$ cat config.mk
export PLATFORM = asap7
export DESIGN_NAME = ctrl_pipe_unit
export DESIGN_NICKNAME = d
export VERILOG_FILES = /design/src/rtl/ctrl_pkg.sv /design/src/rtl/ctrl_hazard_det.sv /design/src/rtl/ctrl_pipe_unit.sv
export SDC_FILE = /design/constraint.sdc
export NUM_CORES = 1
export LEC_CHECK = 0
export BUFFER_PORTS_ARGS = -buffer_cell BUFx2_ASAP7_75t_R
export CAP_MARGIN = 15
export CORE_MARGIN = 1.5
export CORE_UTILIZATION = 35
export CORNER = TC
export DETAILED_ROUTE_END_ITERATION = 6
export PLACE_DENSITY = 0.69
export SYNTH_ARGS = -nofsm -noshare
export SYNTH_HDL_FRONTEND = slang
export SYNTH_SLANG_ARGS = --single-unit
$ cat constraint.sdc
# times in ps, capacitances in fF
create_clock -name clk_i -period 600 [get_ports clk_i]
set_clock_uncertainty 5 [all_clocks]
set_input_delay 120 -clock clk_i [delete_from_list [all_inputs] [get_ports clk_i]]
set_output_delay 120 -clock clk_i [all_outputs]
set_load 1 [all_outputs]
$ cat src/rtl/ctrl_pkg.sv
// Shared control-word definitions for the pipeline control unit.
// Opcodes, per-stage control field layouts and the bubble constant.
package ctrl_pkg;

  localparam logic [5:0] OP_RTYPE = 6'b000000;
  localparam logic [5:0] OP_ADDI  = 6'b001000;
  localparam logic [5:0] OP_LW    = 6'b100011;
  localparam logic [5:0] OP_SW    = 6'b101011;
  localparam logic [5:0] OP_BEQ   = 6'b000100;
  localparam logic [5:0] OP_J     = 6'b000010;

  typedef struct packed {
    logic mem_to_reg;
    logic reg_write;
  } wb_fields_t;

  typedef struct packed {
    logic       mem_write;
    logic       mem_read;
    wb_fields_t wb;
  } mem_fields_t;

  typedef struct packed {
    logic        reg_dst;
    logic [1:0]  alu_op;
    logic        alu_src;
    mem_fields_t mem;
  } ex_fields_t;

  // Full 10-bit decoded word; branch/jump are consumed in ID and never staged.
  typedef struct packed {
    ex_fields_t ex;
    logic       branch;
    logic       jump;
  } ctrl_word_t;

  localparam int CW_W      = $bits(ctrl_word_t);
  localparam int CW_JUMP   = 0;
  localparam int CW_BRANCH = 1;

  localparam ctrl_word_t NOP_WORD = '0;

endpackage

$ cat src/rtl/ctrl_hazard_det.sv
// Combinational stall detection: load-use and beq operand hazards.
// Register $0 never matches, so it can never cause a stall.
module ctrl_hazard_det #(
  parameter int REG_AW = 5
) (
  input  logic              use_rs_i,
  input  logic              use_rt_i,
  input  logic              is_beq_i,
  input  logic [REG_AW-1:0] rs_i,
  input  logic [REG_AW-1:0] rt_i,
  input  logic              ex_mem_read_i,
  input  logic              ex_reg_write_i,
  input  logic [REG_AW-1:0] ex_dst_i,
  input  logic              mem_mem_read_i,
  input  logic [REG_AW-1:0] mem_dst_i,
  output logic              stall_o
);

  logic ex_hit_rs, ex_hit_rt, mem_hit;
  logic load_use, br_ex, br_mem;

  assign ex_hit_rs = (ex_dst_i != '0) && (ex_dst_i == rs_i);
  assign ex_hit_rt = (ex_dst_i != '0) && (ex_dst_i == rt_i);
  assign mem_hit   = (mem_dst_i != '0) && ((mem_dst_i == rs_i) || (mem_dst_i == rt_i));

  assign load_use = ex_mem_read_i && ((use_rs_i && ex_hit_rs) || (use_rt_i && ex_hit_rt));
  // beq compares in ID, so any producer still in EX, or a load in MEM, is too late to forward.
  assign br_ex    = is_beq_i && ex_reg_write_i && (ex_hit_rs || ex_hit_rt);
  assign br_mem   = is_beq_i && mem_mem_read_i && mem_hit;

  assign stall_o = load_use || br_ex || br_mem;

endmodule

$ cat src/rtl/ctrl_pipe_unit.sv
// Main pipeline control: ID decode, ID/EX-EX/MEM-MEM/WB control staging, hazard stalls.
// Optional perf counters are built when CTRL_PERF_CNT_EN is defined.
module ctrl_pipe_unit
  import ctrl_pkg::*;
#(
  parameter int OP_W    = 6,
  parameter int REG_AW  = 5,
  parameter int ALUOP_W = 2
`ifdef CTRL_PERF_CNT_EN
  , parameter int CNT_W = 16
`endif
) (
  input  logic               clk_i,
  input  logic               rst_i,
  input  logic [OP_W-1:0]    op_i,
  input  logic [REG_AW-1:0]  rs_i,
  input  logic [REG_AW-1:0]  rt_i,
  input  logic [REG_AW-1:0]  rd_i,
  input  logic               br_eq_i,
  output logic               pc_write_o,
  output logic               if_id_write_o,
  output logic               if_id_flush_o,
  output logic               id_jump_o,
  output logic               id_branch_o,
  output logic [ALUOP_W+1:0] ex_ctrl_o,
  output logic [REG_AW-1:0]  ex_dst_o,
  output logic [1:0]         mem_ctrl_o,
  output logic [1:0]         wb_ctrl_o,
  output logic [REG_AW-1:0]  wb_dst_o,
`ifdef CTRL_PERF_CNT_EN
  output logic [CNT_W-1:0]   stall_cnt_o,
  output logic [CNT_W-1:0]   flush_cnt_o,
`endif
  output logic               illegal_o
);

  ctrl_word_t        dec_word;
  logic [CW_W-1:0]   dec_bits;
  logic              use_rs, use_rt, illegal;
  logic              stall;
  logic [REG_AW-1:0] id_dst;

  ex_fields_t        id_ex_d, id_ex_q;
  logic [REG_AW-1:0] id_ex_dst_d, id_ex_dst_q;
  mem_fields_t       ex_mem_q;
  logic [REG_AW-1:0] ex_mem_dst_q;
  wb_fields_t        mem_wb_q;
  logic [REG_AW-1:0] mem_wb_dst_q;

  always_comb begin
    dec_word = NOP_WORD;
    use_rs   = 1'b0;
    use_rt   = 1'b0;
    illegal  = 1'b0;
    case (op_i)
      OP_RTYPE: begin
        dec_word.ex.reg_dst          = 1'b1;
        dec_word.ex.mem.wb.reg_write = 1'b1;
        dec_word.ex.alu_op           = 2'b10;
        use_rs = 1'b1;
        use_rt = 1'b1;
      end
      OP_ADDI: begin
        dec_word.ex.alu_src          = 1'b1;
        dec_word.ex.mem.wb.reg_write = 1'b1;
        use_rs = 1'b1;
      end
      OP_LW: begin
        dec_word.ex.alu_src           = 1'b1;
        dec_word.ex.mem.mem_read      = 1'b1;
        dec_word.ex.mem.wb.reg_write  = 1'b1;
        dec_word.ex.mem.wb.mem_to_reg = 1'b1;
        use_rs = 1'b1;
      end
      OP_SW: begin
        dec_word.ex.alu_src       = 1'b1;
        dec_word.ex.mem.mem_write = 1'b1;
        use_rs = 1'b1;
        use_rt = 1'b1;
      end
      OP_BEQ: begin
        dec_word.branch    = 1'b1;
        dec_word.ex.alu_op = 2'b01;
        use_rs = 1'b1;
        use_rt = 1'b1;
      end
      OP_J:    dec_word.jump = 1'b1;
      default: illegal = 1'b1;
    endcase
  end

  assign dec_bits = dec_word;
  assign id_dst   = dec_word.ex.reg_dst ? rd_i : rt_i;

  ctrl_hazard_det #(.REG_AW(REG_AW)) u_hazard (
    .use_rs_i       (use_rs),
    .use_rt_i       (use_rt),
    .is_beq_i       (dec_bits[CW_BRANCH]),
    .rs_i           (rs_i),
    .rt_i           (rt_i),
    .ex_mem_read_i  (id_ex_q.mem.mem_read),
    .ex_reg_write_i (id_ex_q.mem.wb.reg_write),
    .ex_dst_i       (id_ex_dst_q),
    .mem_mem_read_i (ex_mem_q.mem_read),
    .mem_dst_i      (ex_mem_dst_q),
    .stall_o        (stall)
  );

  assign id_ex_d     = stall ? NOP_WORD.ex : dec_word.ex;
  assign id_ex_dst_d = stall ? '0 : id_dst;

  // ID/EX -> EX/MEM -> MEM/WB; later stages never back-pressure
  always_ff @(posedge clk_i) begin
    if (rst_i) begin
      id_ex_q      <= '0;
      id_ex_dst_q  <= '0;
      ex_mem_q     <= '0;
      ex_mem_dst_q <= '0;
      mem_wb_q     <= '0;
      mem_wb_dst_q <= '0;
    end else begin
      id_ex_q      <= id_ex_d;
      id_ex_dst_q  <= id_ex_dst_d;
      ex_mem_q     <= id_ex_q.mem;
      ex_mem_dst_q <= id_ex_dst_q;
      mem_wb_q     <= ex_mem_q.wb;
      mem_wb_dst_q <= ex_mem_dst_q;
    end
  end

  assign pc_write_o    = !stall;
  assign if_id_write_o = !stall;
  assign id_branch_o   = dec_bits[CW_BRANCH] && br_eq_i && !stall;
  assign id_jump_o     = dec_bits[CW_JUMP] && !stall;
  assign if_id_flush_o = id_branch_o || id_jump_o;
  assign illegal_o     = illegal;

  assign ex_ctrl_o  = {id_ex_q.reg_dst, id_ex_q.alu_op, id_ex_q.alu_src};
  assign ex_dst_o   = id_ex_dst_q;
  assign mem_ctrl_o = {ex_mem_q.mem_write, ex_mem_q.mem_read};
  assign wb_ctrl_o  = {mem_wb_q.mem_to_reg, mem_wb_q.reg_write};
  assign wb_dst_o   = mem_wb_dst_q;

`ifdef CTRL_PERF_CNT_EN
  logic [CNT_W-1:0] stall_cnt_d, stall_cnt_q;
  logic [CNT_W-1:0] flush_cnt_d, flush_cnt_q;

  function automatic logic [CNT_W-1:0] sat_inc(input logic [CNT_W-1:0] v);
    return (&v) ? v : v + 1'b1;
  endfunction

  assign stall_cnt_d = stall         ? sat_inc(stall_cnt_q) : stall_cnt_q;
  assign flush_cnt_d = if_id_flush_o ? sat_inc(flush_cnt_q) : flush_cnt_q;

  always_ff @(posedge clk_i) begin
    if (rst_i) begin
      stall_cnt_q <= '0;
      flush_cnt_q <= '0;
    end else begin
      stall_cnt_q <= stall_cnt_d;
      flush_cnt_q <= flush_cnt_d;
    end
  end

  assign stall_cnt_o = stall_cnt_q;
  assign flush_cnt_o = flush_cnt_q;
`else
  // Counters compiled out; stalls and flushes are visible only through the enables.
`endif

endmodule

# --- Word level (Yosys, flattened, before mapping) ---
# Cells that the tools add are included.
op_classes:
  add_sub_neg: 0
  n_shift: 0
  eq_ne: 9
  div_mod_pow: 0
  bitwise: 0
  n_mux: 12
  multipliers: 0
  n_lt_le_gt_ge: 0
  reduce_logical: 29
op_table:
  columns: ["operator", "n"]
  rows:
  - ["equality test 5 bit", 4]
  - ["logical AND 1 bit", 13]
  - ["equality test 6 bit, second input constant", 2]
  - ["nonzero test 5 bit", 2]
  - ["two-way mux 1 bit", 9]
  - ["OR reduction 3 bit", 3]
  - ["equality test 6 x 2 -> 1 bit, second input constant", 1]
  - ["equality test 6 x 3 -> 1 bit, second input constant", 1]
  - ["equality test 6 x 4 -> 1 bit, second input constant", 1]
  - ["zero test 6 bit", 1]
  - ["logical OR 1 bit", 6]
  - ["OR reduction 6 bit", 1]
  - ["two-way mux 5 bit", 1]
  - ["OR reduction 5 bit", 1]
  - ["one-hot mux 2 bit (2 select lines)", 1]
  - ["two-way mux 2 bit", 1]
  - ["OR reduction 2 bit", 1]
  - ["zero test 1 bit", 1]
word_totals:
  memories: 0
  latch_bits: 0
  ram_bits: 0
  out_inout_bits: 24
  regBits: 29
  input_bits: 24
  mem_bits_ro: 0
  wordCells: 66

# --- Longest topological paths before layout ---
# Gate-level depths: netlist (run 1).
logic_depth:
  ltp_word: 11
  mapped_depth: 7
  mapped_depth_nobuf: 5

# --- Modules after synthesis ---
# Synthesis (run 1) repeated with hierarchy kept, for this count alone.
unflattened:
  hier_cells: 166
  area_unflattened_um2: 21.126
modules_own_cells:
  columns: ["mod", "area_each_um2", "seq_area_each_um2", "cells_per_inst", "n_inst"]
  rows:
  - ["ctrl_pipe_unit", 16.169, 7.873, 133, 1]
  - ["ctrl_hazard_det", 4.957, 0.000, 33, 1]

# --- Worst setup path after synthesis (run 1) ---
# OpenSTA, ideal clock, no wires.
synth_path:
  path_kind: "input port to output port"
  start: "input op_i[1]"
  end: "output if_id_flush_o"
  arrival_time_ps: 321.2
  t_required_ps: 475.0
  path_buffers: 2
  cell_stages: 7
  setup_slack_ps: 153.8
  path_cell_list: "OR4x1 BUFx6f OA31x2 OR4x1 OA21x2 BUFx12f AO21x2"
synth_via:
  elab_chain_cells: 11
  elab_cells_between_ends: 27
  cone_classes: "eq/ne (5); mux (4); reduce/logical (18)"
synth_lines:
  columns: ["item", "line_no", "source"]
  rows:
  - ["start: declaration", "ctrl_pipe_unit.sv:15", "input logic [OP_W-1:0] op_i,"]
  - ["equality test 6 x 3 -> 1 bit (tied with other cells)", "ctrl_pipe_unit.sv:55", "case (op_i)"]
  - ["OR reduction 5 bit (no line) / OR reduction 3 bit (equally long branches)", null, null]
  - ["two-way mux 1 bit", "ctrl_pipe_unit.sv:55", null]
  - ["logical AND 1 bit", "ctrl_hazard_det.sv:26", "assign load_use = ex_mem_read_i && ((use_rs_i && ex_hit_rs) || (use_rt_i && ex_hit_rt));"]
  - ["logical OR 1 bit", "ctrl_hazard_det.sv:26", null]
  - ["logical AND 1 bit", "ctrl_hazard_det.sv:26", null]
  - ["logical OR 1 bit", "ctrl_hazard_det.sv:31", "assign stall_o = load_use || br_ex || br_mem;"]
  - ["logical OR 1 bit *", "ctrl_hazard_det.sv:31", null]
  - ["zero test 1 bit *", null, null]
  - ["via if_id_write_o", "ctrl_pipe_unit.sv:21", "output logic if_id_write_o,"]
  - ["logical AND 1 bit (on tied branches)", "ctrl_pipe_unit.sv:133, ctrl_pipe_unit.sv:134", null]
  - ["logical OR 1 bit *", "ctrl_pipe_unit.sv:135", "assign if_id_flush_o = id_branch_o || id_jump_o;"]
  - ["end: declaration", "ctrl_pipe_unit.sv:22", "output logic if_id_flush_o,"]
# Mark *: on every way through the listed nets, which the timed path passes. The rest lies on a longest branch.

# --- Final worst setup path (run 1) ---
layout_path:
  start: "input op_i[1]"
  end: "output if_id_flush_o"
layout_via:
  elab_chain_cells: 11
  elab_cells_between_ends: 27
  cone_classes: "eq/ne (5); mux (4); reduce/logical (18)"
layout_lines:
  columns: ["item", "line_no"]
  rows:
  - ["equality test 6 x 3 -> 1 bit (tied with other cells)", "ctrl_pipe_unit.sv:55"]
  - ["OR reduction 5 bit (no line) / OR reduction 3 bit (equally long branches)", null]
  - ["two-way mux 1 bit", "ctrl_pipe_unit.sv:55"]
  - ["logical AND 1 bit", "ctrl_hazard_det.sv:26"]
  - ["logical OR 1 bit", "ctrl_hazard_det.sv:26"]
  - ["logical AND 1 bit", "ctrl_hazard_det.sv:26"]
  - ["logical OR 1 bit (2 in series)", "ctrl_hazard_det.sv:31"]
  - ["zero test 1 bit", "ctrl_pipe_unit.sv:133, ctrl_pipe_unit.sv:134"]
  - ["logical AND 1 bit (on tied branches)", "ctrl_pipe_unit.sv:133, ctrl_pipe_unit.sv:134"]
  - ["logical OR 1 bit *", "ctrl_pipe_unit.sv:135"]
# Every way passes the cells marked *; elsewhere a longest branch is shown, timed or not.

==> results of run 1 <==
registers in the layout, indices dropped and copies added, names as in the netlist:
register and flops:
ex_ctrl_o 4, ex_dst_o 5, ex_mem_dst_q 5, ex_mem_q 1, id_ex_q 3, mem_ctrl_o 2
wb_ctrl_o 2, wb_dst_o 5
placed cells by master, fill, tap and decap left out, types with 3 or more instances in the layout:
cell      synthesis  routed
AND2x2            3       3
AND3x1           13      13
AO21x1            6       6
BUFx2            10      51
DFFHQNx1         27      27
INVx1            25      25
NOR2x1           17      17
OA21x2            6       6
OA31x2            3       3
OR4x1             5       5
OR5x1             4       4
XNOR2x2          19      19
synthesized netlist by cell type (all sizes together):
library cell,n,area [um2]
NAND2,1,0.08748
OR4,7,0.7436
OA22,1,0.1458
INV,25,1.094
OR5,4,0.4666
BUF,12,1.137
AND4,1,0.1166
XNOR2,19,3.047
OA21,6,0.6124
AND3,13,1.137
OR3,1,0.08748
XOR2,1,0.1604
AND5,2,0.2333
NOR2,17,1.487
OA211,1,0.1166
AND2,3,0.2624
OR2,2,0.1750
DFFHQN,27,7.873
OAI21,2,0.2333
AO21,7,0.6269
OA31,3,0.6561
NAND3,1,0.1604
through the flow:
stage / instance area (um2) / cells / hold slack, ps
after floorplan: 20.66 / 156 / 43.67
after global placement: 24.58 / 247 / 44.08
after detailed placement: 24.58 / 247 / 44.15
after CTS: 24.87 / 251 / 43.14
after global routing: 24.87 / 251 / 44.32
final: 24.87 / 251 / 42.75
worst paths after layout:
check	startpoint	endpoint	depth (start not counted)
worst max-delay path	op_i[1]	if_id_flush_o	7
worst min-delay path	ex_mem_q[0]$_SDFF_PP0_	wb_ctrl_o[0]$_SDFF_PP0_	1
worst max register to register	ex_dst_o[1]$_SDFF_PP0_	id_ex_q[2]$_SDFF_PP0_	5
worst min register to register	ex_mem_q[0]$_SDFF_PP0_	wb_ctrl_o[0]$_SDFF_PP0_	1
per-layer routing:
| layer | vias up | share of wire, % | routed length, um |
|---|---|---|---|
| M1 | 582 | - | - |
| M2 | 692 | 45 | 178 |
| M3 | 73 | 39 | 155 |
| M4 | 19 | 11 | 43 |
| M5 | 0 | 4.3 | 17 |
| M6 | 0 | 0 | 0 |
| M7 | - | 0 | 0 |
cell type report:
cell class / instances / area, um2
clock buffer: 4 / 0.2916
fill: 322 / 33.10
inverter: 25 / 1.094
multi-input combinational: 92 / 10.56
sequential: 27 / 7.873
tap: 56 / 1.633
timing repair buffer: 47 / 3.426
cell families after synthesis:
logic type	Yosys count	share of synthesized area, %
AO/OA/AOI/OAI	20	11.57
buffers and inverters	37	10.80
flip-flops	27	38.11
AND/OR/NAND/NOR	52	23.99
XOR/XNOR	20	15.53
power breakdown:
group	switching [mW]	internal, mW
clock network	0.0152	0.00684
logic	0.00755	0.0109
registers	0.00184	0.0540
total	0.0246	0.0718
==> impl_metrics.ini, run 1 <==
[cells_and_area]
nNetsFinal = 220
area_growth_pct = 20.39
drive_gt1_share_pct = 46.67
fin_util_pct = 42.91
antenna_cells = 0

[power]
p_total_uw = 96.44
powerDensity_mw_per_mm2 = 3877
p_leak_nw = 20.05
ir_worst_vdd_uv = 974.6

[logic_synthesis]
ys_seq_area_share_pct = 38.11
syn-num-nets = 180
syn_avg_cell_area_um2 = 0.1324
yosys_warnings = 1
netlist_area_um2 = 20.66
netlist_instances = 156
ys_types = 26
ys_ff_latch = 27

[drt]
drt_wl_total_um = 393
drcViolationCount = 0
ant_nets = 0
routed_via_density = 5.442
post_drt_wl_per_cell_um = 1.566
drt-initial-drc-count = 24
firstDrtPassIters = 3
via_count = 1366

[timing]
fin_setup_tns_ps = 0
final_hold_viol_count = 0
rsz0062_at_grt = false
fin_crit_ps = 499.8
setup_viol = 0
finalWorstSetupSlack_ps = 100.2
worst_pin_slew_ps = 93.49
drv_slew = 0
period_share_pct = 83.30
relSlewSlack_pct = 70.78
fmax_mhz = 2001

[critical_path]
cpPeakStageDelay_ps = 63
r2r_slack_ps = 321
crit_chain = BUFx2, OR4x1, OA31x2, OR4x1, OA21x2, AO21x2, BUFx2
critPathLaunchType = input pin
cp.required_ps = 475
crit_path_max_fanout = 16
arrival_ps = 375
cp.buffers_inverters = 2
cp_slowest_cell = OR4x1
crit_family = compound AO/OA/AOI/OAI gates
crit_path_end_kind = output port
setup.worst_path.class = input pin to output port

[floorplan]
die_height_um = 10.68
die_x_um = 10.68
start_util_pct = 35.64
pin_count = 48
core.rowCount = 28
dieArea_um2 = 114.1
core_area_um2 = 57.97

[global_routing]
overflow = 0
grt_max_degree = 18
grtUsagem2_pct = 10.54
grt_pass1_vias = 1240
grt_busiest_layer = M2
use_m4_pct = 2.116
grt_pass1_wl_um = 619
grt_use_total_pct = 4.333
use_m3_pct = 7.051

[cts]
cts_tree = built
cts_resized = 0
cts_max_level = 1
cts_setup_buffers = 0
cts_sinks = 27
clockBufferDepth = 2
clkSlewWorstSetupHoldPaths_ps = 42
insertion_delay_ps = 50
ctsHoldBuffers = 0
cts_made_buffers = 3
cts_root_buffer = BUFx2

[place]
portBuffers = 47
gp_congestion = 0.5220
dpl.hpwl_um = 322.8
dp_slack_ps = 100.9

[flow_run]
drv_cap = 0

[worst_hold_path]
hold_path.class = flip-flop to flip-flop

[outcome]
run_status = finished, final reports clean
Note: power is estimated with default switching activity, not from simulation.
==> run 2: changes to the inputs <==
--- a/config.mk
+++ b/config.mk
@@ -5,13 +5,14 @@
 export SDC_FILE = /design/constraint.sdc
 export NUM_CORES = 1
 export LEC_CHECK = 0
+export ABC_AREA = 1
 export BUFFER_PORTS_ARGS = -buffer_cell BUFx2_ASAP7_75t_R
 export CAP_MARGIN = 15
 export CORE_MARGIN = 1.5
 export CORE_UTILIZATION = 35
 export CORNER = TC
 export DETAILED_ROUTE_END_ITERATION = 6
-export PLACE_DENSITY = 0.69
+export PLACE_DENSITY = 0.7
 export SYNTH_ARGS = -nofsm -noshare
 export SYNTH_HDL_FRONTEND = slang
 export SYNTH_SLANG_ARGS = --single-unit
==> constraint.sdc (replaced) <==
# times in ps, capacitances in fF
create_clock -name clk_i -period 420 [get_ports clk_i]
set_clock_uncertainty 5 [all_clocks]
set_input_delay 84 -clock clk_i [delete_from_list [all_inputs] [get_ports clk_i]]
set_output_delay 84 -clock clk_i [all_outputs]
set_load 1 [all_outputs]
==> run 2 against run 1 <==
Design area rose by 10%; global-route usage fell by 0.52 points; combinational power rose by 63%; sequential power rose by 43%; register-to-register slack got worse by 170 ps; hold slack improved by 0.11 ps; highest routed layer unchanged; largest power group unchanged; worst setup slack got worse by 56 ps; via count fell by 2.4%; power rose by 47%; synthesized cell count rose by 15%; flip-flop and latch count did not move; first-iteration DRC count fell by 33%.
==> impl_metrics.ini, run 2 <==
[critical_path]
cp.buffers_inverters = 2
r2r-end = ex_ctrl_o[1]$_SDFF_PP0_
critPathLaunchType = flip-flop
cp_slowest_cell = DFFHQNx1
r2r.worst_path.cells = 7
crit_path_end_kind = output port
crit_path_max_fanout = 5
cpPeakStageDelay_ps = 78
crit_chain = XOR2x2, NAND2x1, NOR3x1, AOI21x1, OAI21x1, INVx1, BUFx2
r2r_slack_ps = 154
crit_family = flip-flops
cp.required_ps = 331
arrival_ps = 287
reg2reg_from = ex_dst_o[0]$_SDFF_PP0_
setup.worst_path.class = flip-flop to output port

[power]
ir_worst_vdd_uv = 1191
p_leak_nw = 21.35
p_total_uw = 142.2
powerDensity_mw_per_mm2 = 5189

[drt]
firstDrtPassIters = 2
ant_nets = 0
drt_wl_total_um = 378
post_drt_wl_per_cell_um = 1.360
drcViolationCount = 0
drt-initial-drc-count = 16
routed_via_density = 4.795
via_count = 1333

[timing]
relSlewSlack_pct = 47.39
worst_pin_slew_ps = 168.3
rsz0062_at_grt = false
period_share_pct = 89.58
whs_ps = 42.86
drv_slew = 0
fin_setup_tns_ps = 0
fmax_mhz = 2658
fin_crit_ps = 376.3
setup_viol = 0
final_hold_viol_count = 0

[logic_synthesis]
netlist_area_um2 = 22.88
netlist_instances = 179
synthFlopType = DFFHQNx1
synth_area_leaders = DFFHQNx1 34%, NOR3x1 11%, NOR2x1 9.9%
syn_avg_cell_area_um2 = 0.1278
post-synth-top-count-cell = INVx1
yosys_warnings = 1
syn-num-nets = 203
synth_async_sr_flop_share_pct = 0
ys_ff_latch = 27
synth.largest_area_cell = DFFHQNx1
ys_types = 21
ys_seq_area_share_pct = 34.42
ys_top_cells_by_count = 31 x INVx1, 27 x DFFHQNx1, 26 x NOR2x1, 19 x NAND2x1, 16 x NOR3x1
synth_top_cell_area_share_pct = 34.42

[floorplan]
dieArea_um2 = 122.9
core.rowCount = 29
die_height_um = 11.08
core_area_um2 = 63.00
pin_count = 48
start_util_pct = 36.31
die_x_um = 11.08

[place]
dpl.hpwl_um = 326
portBuffers = 47
gp_congestion = 0.5078

[flow_run]
drv_cap = 0

[cells_and_area]
nFillCells = 346
layout_commonest_cell = BUFx2
area_growth_pct = 19.76
drive_gt1_share_pct = 40.45
multi_input_area_um2 = 12.41
final_cell_mix = 51 x BUFx2, 31 x INVx1, 27 x DFFHQNx1
area.sequential_um2 = 7.873
antenna_cells = 0
nNetsFinal = 245

[cts]
clkSlewWorstSetupHoldPaths_ps = 47
insertion_delay_ps = 51
ctsHoldBuffers = 0
cts_resized = 0
clockBufferDepth = 2
cts_sinks = 27
cts_root_buffer = BUFx2
cts_made_buffers = 3
cts_setup_buffers = 0
cts_max_level = 1
cts_tree = built

[worst_hold_path]
hold_depth = 1
hold_start = id_ex_q[3]$_SDFF_PP0_
min_to = mem_ctrl_o[1]$_SDFF_PP0_
hold_path.class = flip-flop to flip-flop

[global_routing]
grt_use_total_pct = 3.817
grt_pass1_vias = 1301
overflow = 0
grt_pass1_wl_um = 604
grt_max_degree = 28

[outcome]
run_status = finished, final reports clean
## run 2: changes by cell type after synthesis, moves of 4 or more
cell / previous run / this run
AO21x1: 6 / 1
XOR2x2: 1 / 14
OR4x1: 5 / 0
INVx1: 25 / 31
XNOR2x2: 19 / 6
AND3x1: 13 / 3
NAND2x1: 1 / 19
NOR3x1: 0 / 16
NOR2x1: 17 / 26
OR5x1: 4 / 0
## run 2: power by group
| part | internal, mW | leakage, nW | total, mW | switching (mW) |
|---|---|---|---|---|
| clock | 0.00978 | 0.273 | 0.0323 | 0.0225 |
| sequential | 0.0772 | 5.99 | 0.0798 | 0.00257 |
| combinational | 0.0163 | 15.1 | 0.0301 | 0.0138 |
| total | 0.103 | 21.4 | 0.142 | 0.0389 |
## run 2: kinds of logic (layout without fill, tap and decap cells)
group / Yosys count / count (layout) / synth area share, %
compound gates: 12 / 12 / 5.609
flops: 27 / 27 / 34.42
simple gates: 74 / 74 / 34.61
buf+inv: 46 / 87 / 11.34
xor+xnor: 20 / 20 / 14.02
## run 2: cell type report
cell class                      count  share of cell area (%)
Timing Repair Buffer               49                   13.15
Tap cell                           58                   6.174
Multi-Input combinational cell    106                   45.29
Sequential cell                    27                   28.74
Clock buffer                        4                   1.064
Inverter                           34                   5.588
## run 2: worst max path at each step
stage	start	to	slack, ps	cells past startpoint
3_5_place_dp	op_i[2]	if_id_write_o	52	10
5_1_grt	ex_dst_o[1]$_SDFF_PP0_	if_id_write_o	28	7
6_report	ex_dst_o[0]$_SDFF_PP0_	pc_write_o	44	7
4_1_cts	ex_dst_o[1]$_SDFF_PP0_	if_id_write_o	40	7
3_3_place_gp	op_i[2]	if_id_write_o	52	10
2_1_floorplan	op_i[4]	pc_write_o	48	10
## run 2: worst register-to-register path, stage by stage, from the launching register on
cell      delay, ps
DFFHQNx1         78
XOR2x2           39
NAND2x1          15
NOR3x1           18
AOI21x1          18
OAI21x1          23
BUFx3            39
NOR3x1           15
## run 2: per-layer routing
metal	vias to the layer above	GRT usage (%)	wire length, um
M5	0	1.889	23
M4	18	1.992	37
M7	-	0	0
M1	608	-	-
M2	643	8.725	173
M6	0	0	0
M3	64	6.262	143
## run 2: metrics by stage
| step | instances | instance area [um2] | util [%] | worst slack, ps |
|---|---|---|---|---|
| CTS | 278 | 27.40 | 43.49 | 39.95 |
| finish | 278 | 27.40 | 43.49 | 43.75 |
| global route | 278 | 27.40 | 43.49 | 27.84 |
| global placement | 274 | 27.10 | 43.02 | 52.26 |
| floorplan | 179 | 22.88 | - | 47.71 |
| detailed placement | 274 | 27.10 | 43.02 | 51.76 |
==> run 3: changes to the inputs <==
--- a/config.mk
+++ b/config.mk
@@ -13,6 +13,7 @@
 export CORNER = TC
 export DETAILED_ROUTE_END_ITERATION = 6
 export PLACE_DENSITY = 0.7
+export SETUP_SLACK_MARGIN = 5.0
 export SYNTH_ARGS = -nofsm -noshare
 export SYNTH_HDL_FRONTEND = slang
 export SYNTH_SLANG_ARGS = --single-unit
==> constraint.sdc (replaced) <==
# times in ps, capacitances in fF
create_clock -name clk_i -period 300 [get_ports clk_i]
set_clock_uncertainty 5 [all_clocks]
set_input_delay 60 -clock clk_i [delete_from_list [all_inputs] [get_ports clk_i]]
set_output_delay 60 -clock clk_i [all_outputs]
set_load 1 [all_outputs]
==> run 3 against run 2 <==
Highest routed layer unchanged; register-to-register slack got worse by 120 ps; power increased by 42%; design area increased by 4.5%; first-iteration DRC count decreased by 50%; utilization increased by 2.0 points; the run now ends with setup timing unresolved; final cell count increased by 4.3%.
==> impl_metrics.ini, run 3 (synthesized netlist as in run 2, its figures left out) <==
[outcome]
run_status = finished, violations left
violations = setup timing

[drt]
drt-initial-drc-count = 8
ant_nets = 0
via_count = 1377
wl_m4_um = 37
post_drt_wl_per_cell_um = 1.352
wl_m2_um = 174
firstDrtPassIters = 3
m3_wirelength_um = 149
drcViolationCount = 0
routed_via_density = 4.748
drt_wl_total_um = 392

[floorplan]
pin_count = 48
start_util_pct = 36.31
die_x_um = 11.08
core.rowCount = 29
dieArea_um2 = 122.9
die_height_um = 11.08
core_area_um2 = 63.00

[power]
seq_power_share_pct = 55.3
clkPwrFrac_pct = 22.1
power_switching_uw = 54.52
p_leak_nw = 23.76
p_comb_share_pct = 22.7
p_int_uw = 147.0
p_total_uw = 201.5
ir_worst_vdd_uv = 1508
p_sw_share_pct = 27.06
powerDensity_mw_per_mm2 = 7037

[timing]
period_share_pct = 117.1
fin_crit_ps = 351.2
drv_slew = 0
finalWorstSetupSlack_ps = -51.24
rsz0062_at_grt = true
final_hold_viol_count = 0
worst_pin_slew_ps = 165.6
relSlewSlack_pct = 48.25
setup_viol = 4
fin_setup_tns_ps = -190.0
fmax_mhz = 2847
whs_ps = 38.48

[flow_run]
drv_cap = 0

[critical_path]
arrival_ps = 286
critPathLaunchType = flip-flop
crit_path_max_fanout = 5
crit_path_end_kind = output port
r2r_slack_ps = 34
startpoint = ex_dst_o[2]$_SDFF_PP0_
setup.worst_path.class = flip-flop to output port
r2r-end = ex_dst_o[3]$_SDFF_PP0_
r2r.worst_path.cells = 8
reg2reg_from = ex_dst_o[2]$_SDFF_PP0_
cp.required_ps = 235
crit_end = pc_write_o

[cells_and_area]
antenna_cells = 0
drive_gt1_share_pct = 44.40
nNetsFinal = 257
final_cell_mix = 48 x BUFx2, 29 x INVx1, 27 x DFFHQNx1
area_growth_pct = 25.18
layout_commonest_cell = BUFx2

[cts]
clkSlewWorstSetupHoldPaths_ps = 44
cts_max_level = 1
cts_tree = built
cts_made_buffers = 3
clockBufferDepth = 2
insertion_delay_ps = 51
cts_root_buffer = BUFx2
ctsHoldBuffers = 0
cts_sinks = 27

[place]
dpl.hpwl_um = 332.7
portBuffers = 47
dp_slack_ps = -24.00
gp_congestion = 0.4972

[global_routing]
grt_max_degree = 28
overflow = 0
grt_use_total_pct = 4.024
grt_pass1_wl_um = 642
grt_pass1_vias = 1383

[worst_hold_path]
hold_path.class = input pin to flip-flop
run 3: changes by cell type in the layout (fill, tap and decap cells not counted), sizes merged:
cell	before	now
BUF	53	65
run 3: worst min path at each step:
stage | from | endpoint | cells past startpoint
final | rd_i[4] | ex_dst_o[4]$_SDFF_PP0_ | 4
after global routing | rd_i[3] | ex_dst_o[3]$_SDFF_PP0_ | 4
after CTS | rd_i[4] | ex_dst_o[4]$_SDFF_PP0_ | 4
after detailed placement | ex_mem_q[0]$_SDFF_PP0_ | wb_ctrl_o[0]$_SDFF_PP0_ | 1
after global placement | ex_mem_q[0]$_SDFF_PP0_ | wb_ctrl_o[0]$_SDFF_PP0_ | 1
after floorplan | id_ex_q[3]$_SDFF_PP0_ | mem_ctrl_o[1]$_SDFF_PP0_ | 1
run 3: cell type report:
type | count | area, um2
fillers | 327 | 34.37
multi-input cells | 106 | 12.41
flip-flops and latches | 27 | 7.873
repair buffers | 61 | 4.753
well taps | 58 | 1.691
inverters | 34 | 1.618
clock buffers | 4 | 0.2916
run 3: worst max-delay path: stages, from the launching register on:
cell and delay [ps]:
DFFHQNx1 78, XOR2x2 43, NAND2x1 11, NOR3x1 15, AOI21x1 12, OAI21x1 26, BUFx6f 26, INVx5 6
BUFx3 16
run 3: repair_timing:
action | CTS | global route
gates resized for setup | 3 | 0
setup buffers | 1 | 2
pin swaps | 1 | 3
endpoints found under the setup margin | 4 | 4
run 3: per-layer routing:
layer	part of all wire [%]	vias to the layer above	track usage, %
M6	0	0	0
M1	-	632	-
M2	44	663	9.239
M4	9.4	18	1.862
M5	7.7	0	2.126
M7	0	-	0
M3	38	64	6.662
run 3: metrics by stage:
step                      cell area (um2)  std cells  util [%]
after detailed placement            28.04        283     44.50
after global placement              28.04        283     44.50
final                               28.64        290     45.45
after global routing                28.64        290     45.45
after floorplan                     23.01        179         -
after CTS                           28.46        288     45.17
run 3: power by group through the flow:
stage	logic, mW	registers (mW)	clock network, mW
after floorplan	0.0311	0.116	0
after global placement	0.0448	0.116	0
after detailed placement	0.0451	0.116	0
after CTS	0.0455	0.111	0.0459
after global routing	0.0481	0.112	0.0489
final	0.0457	0.111	0.0444
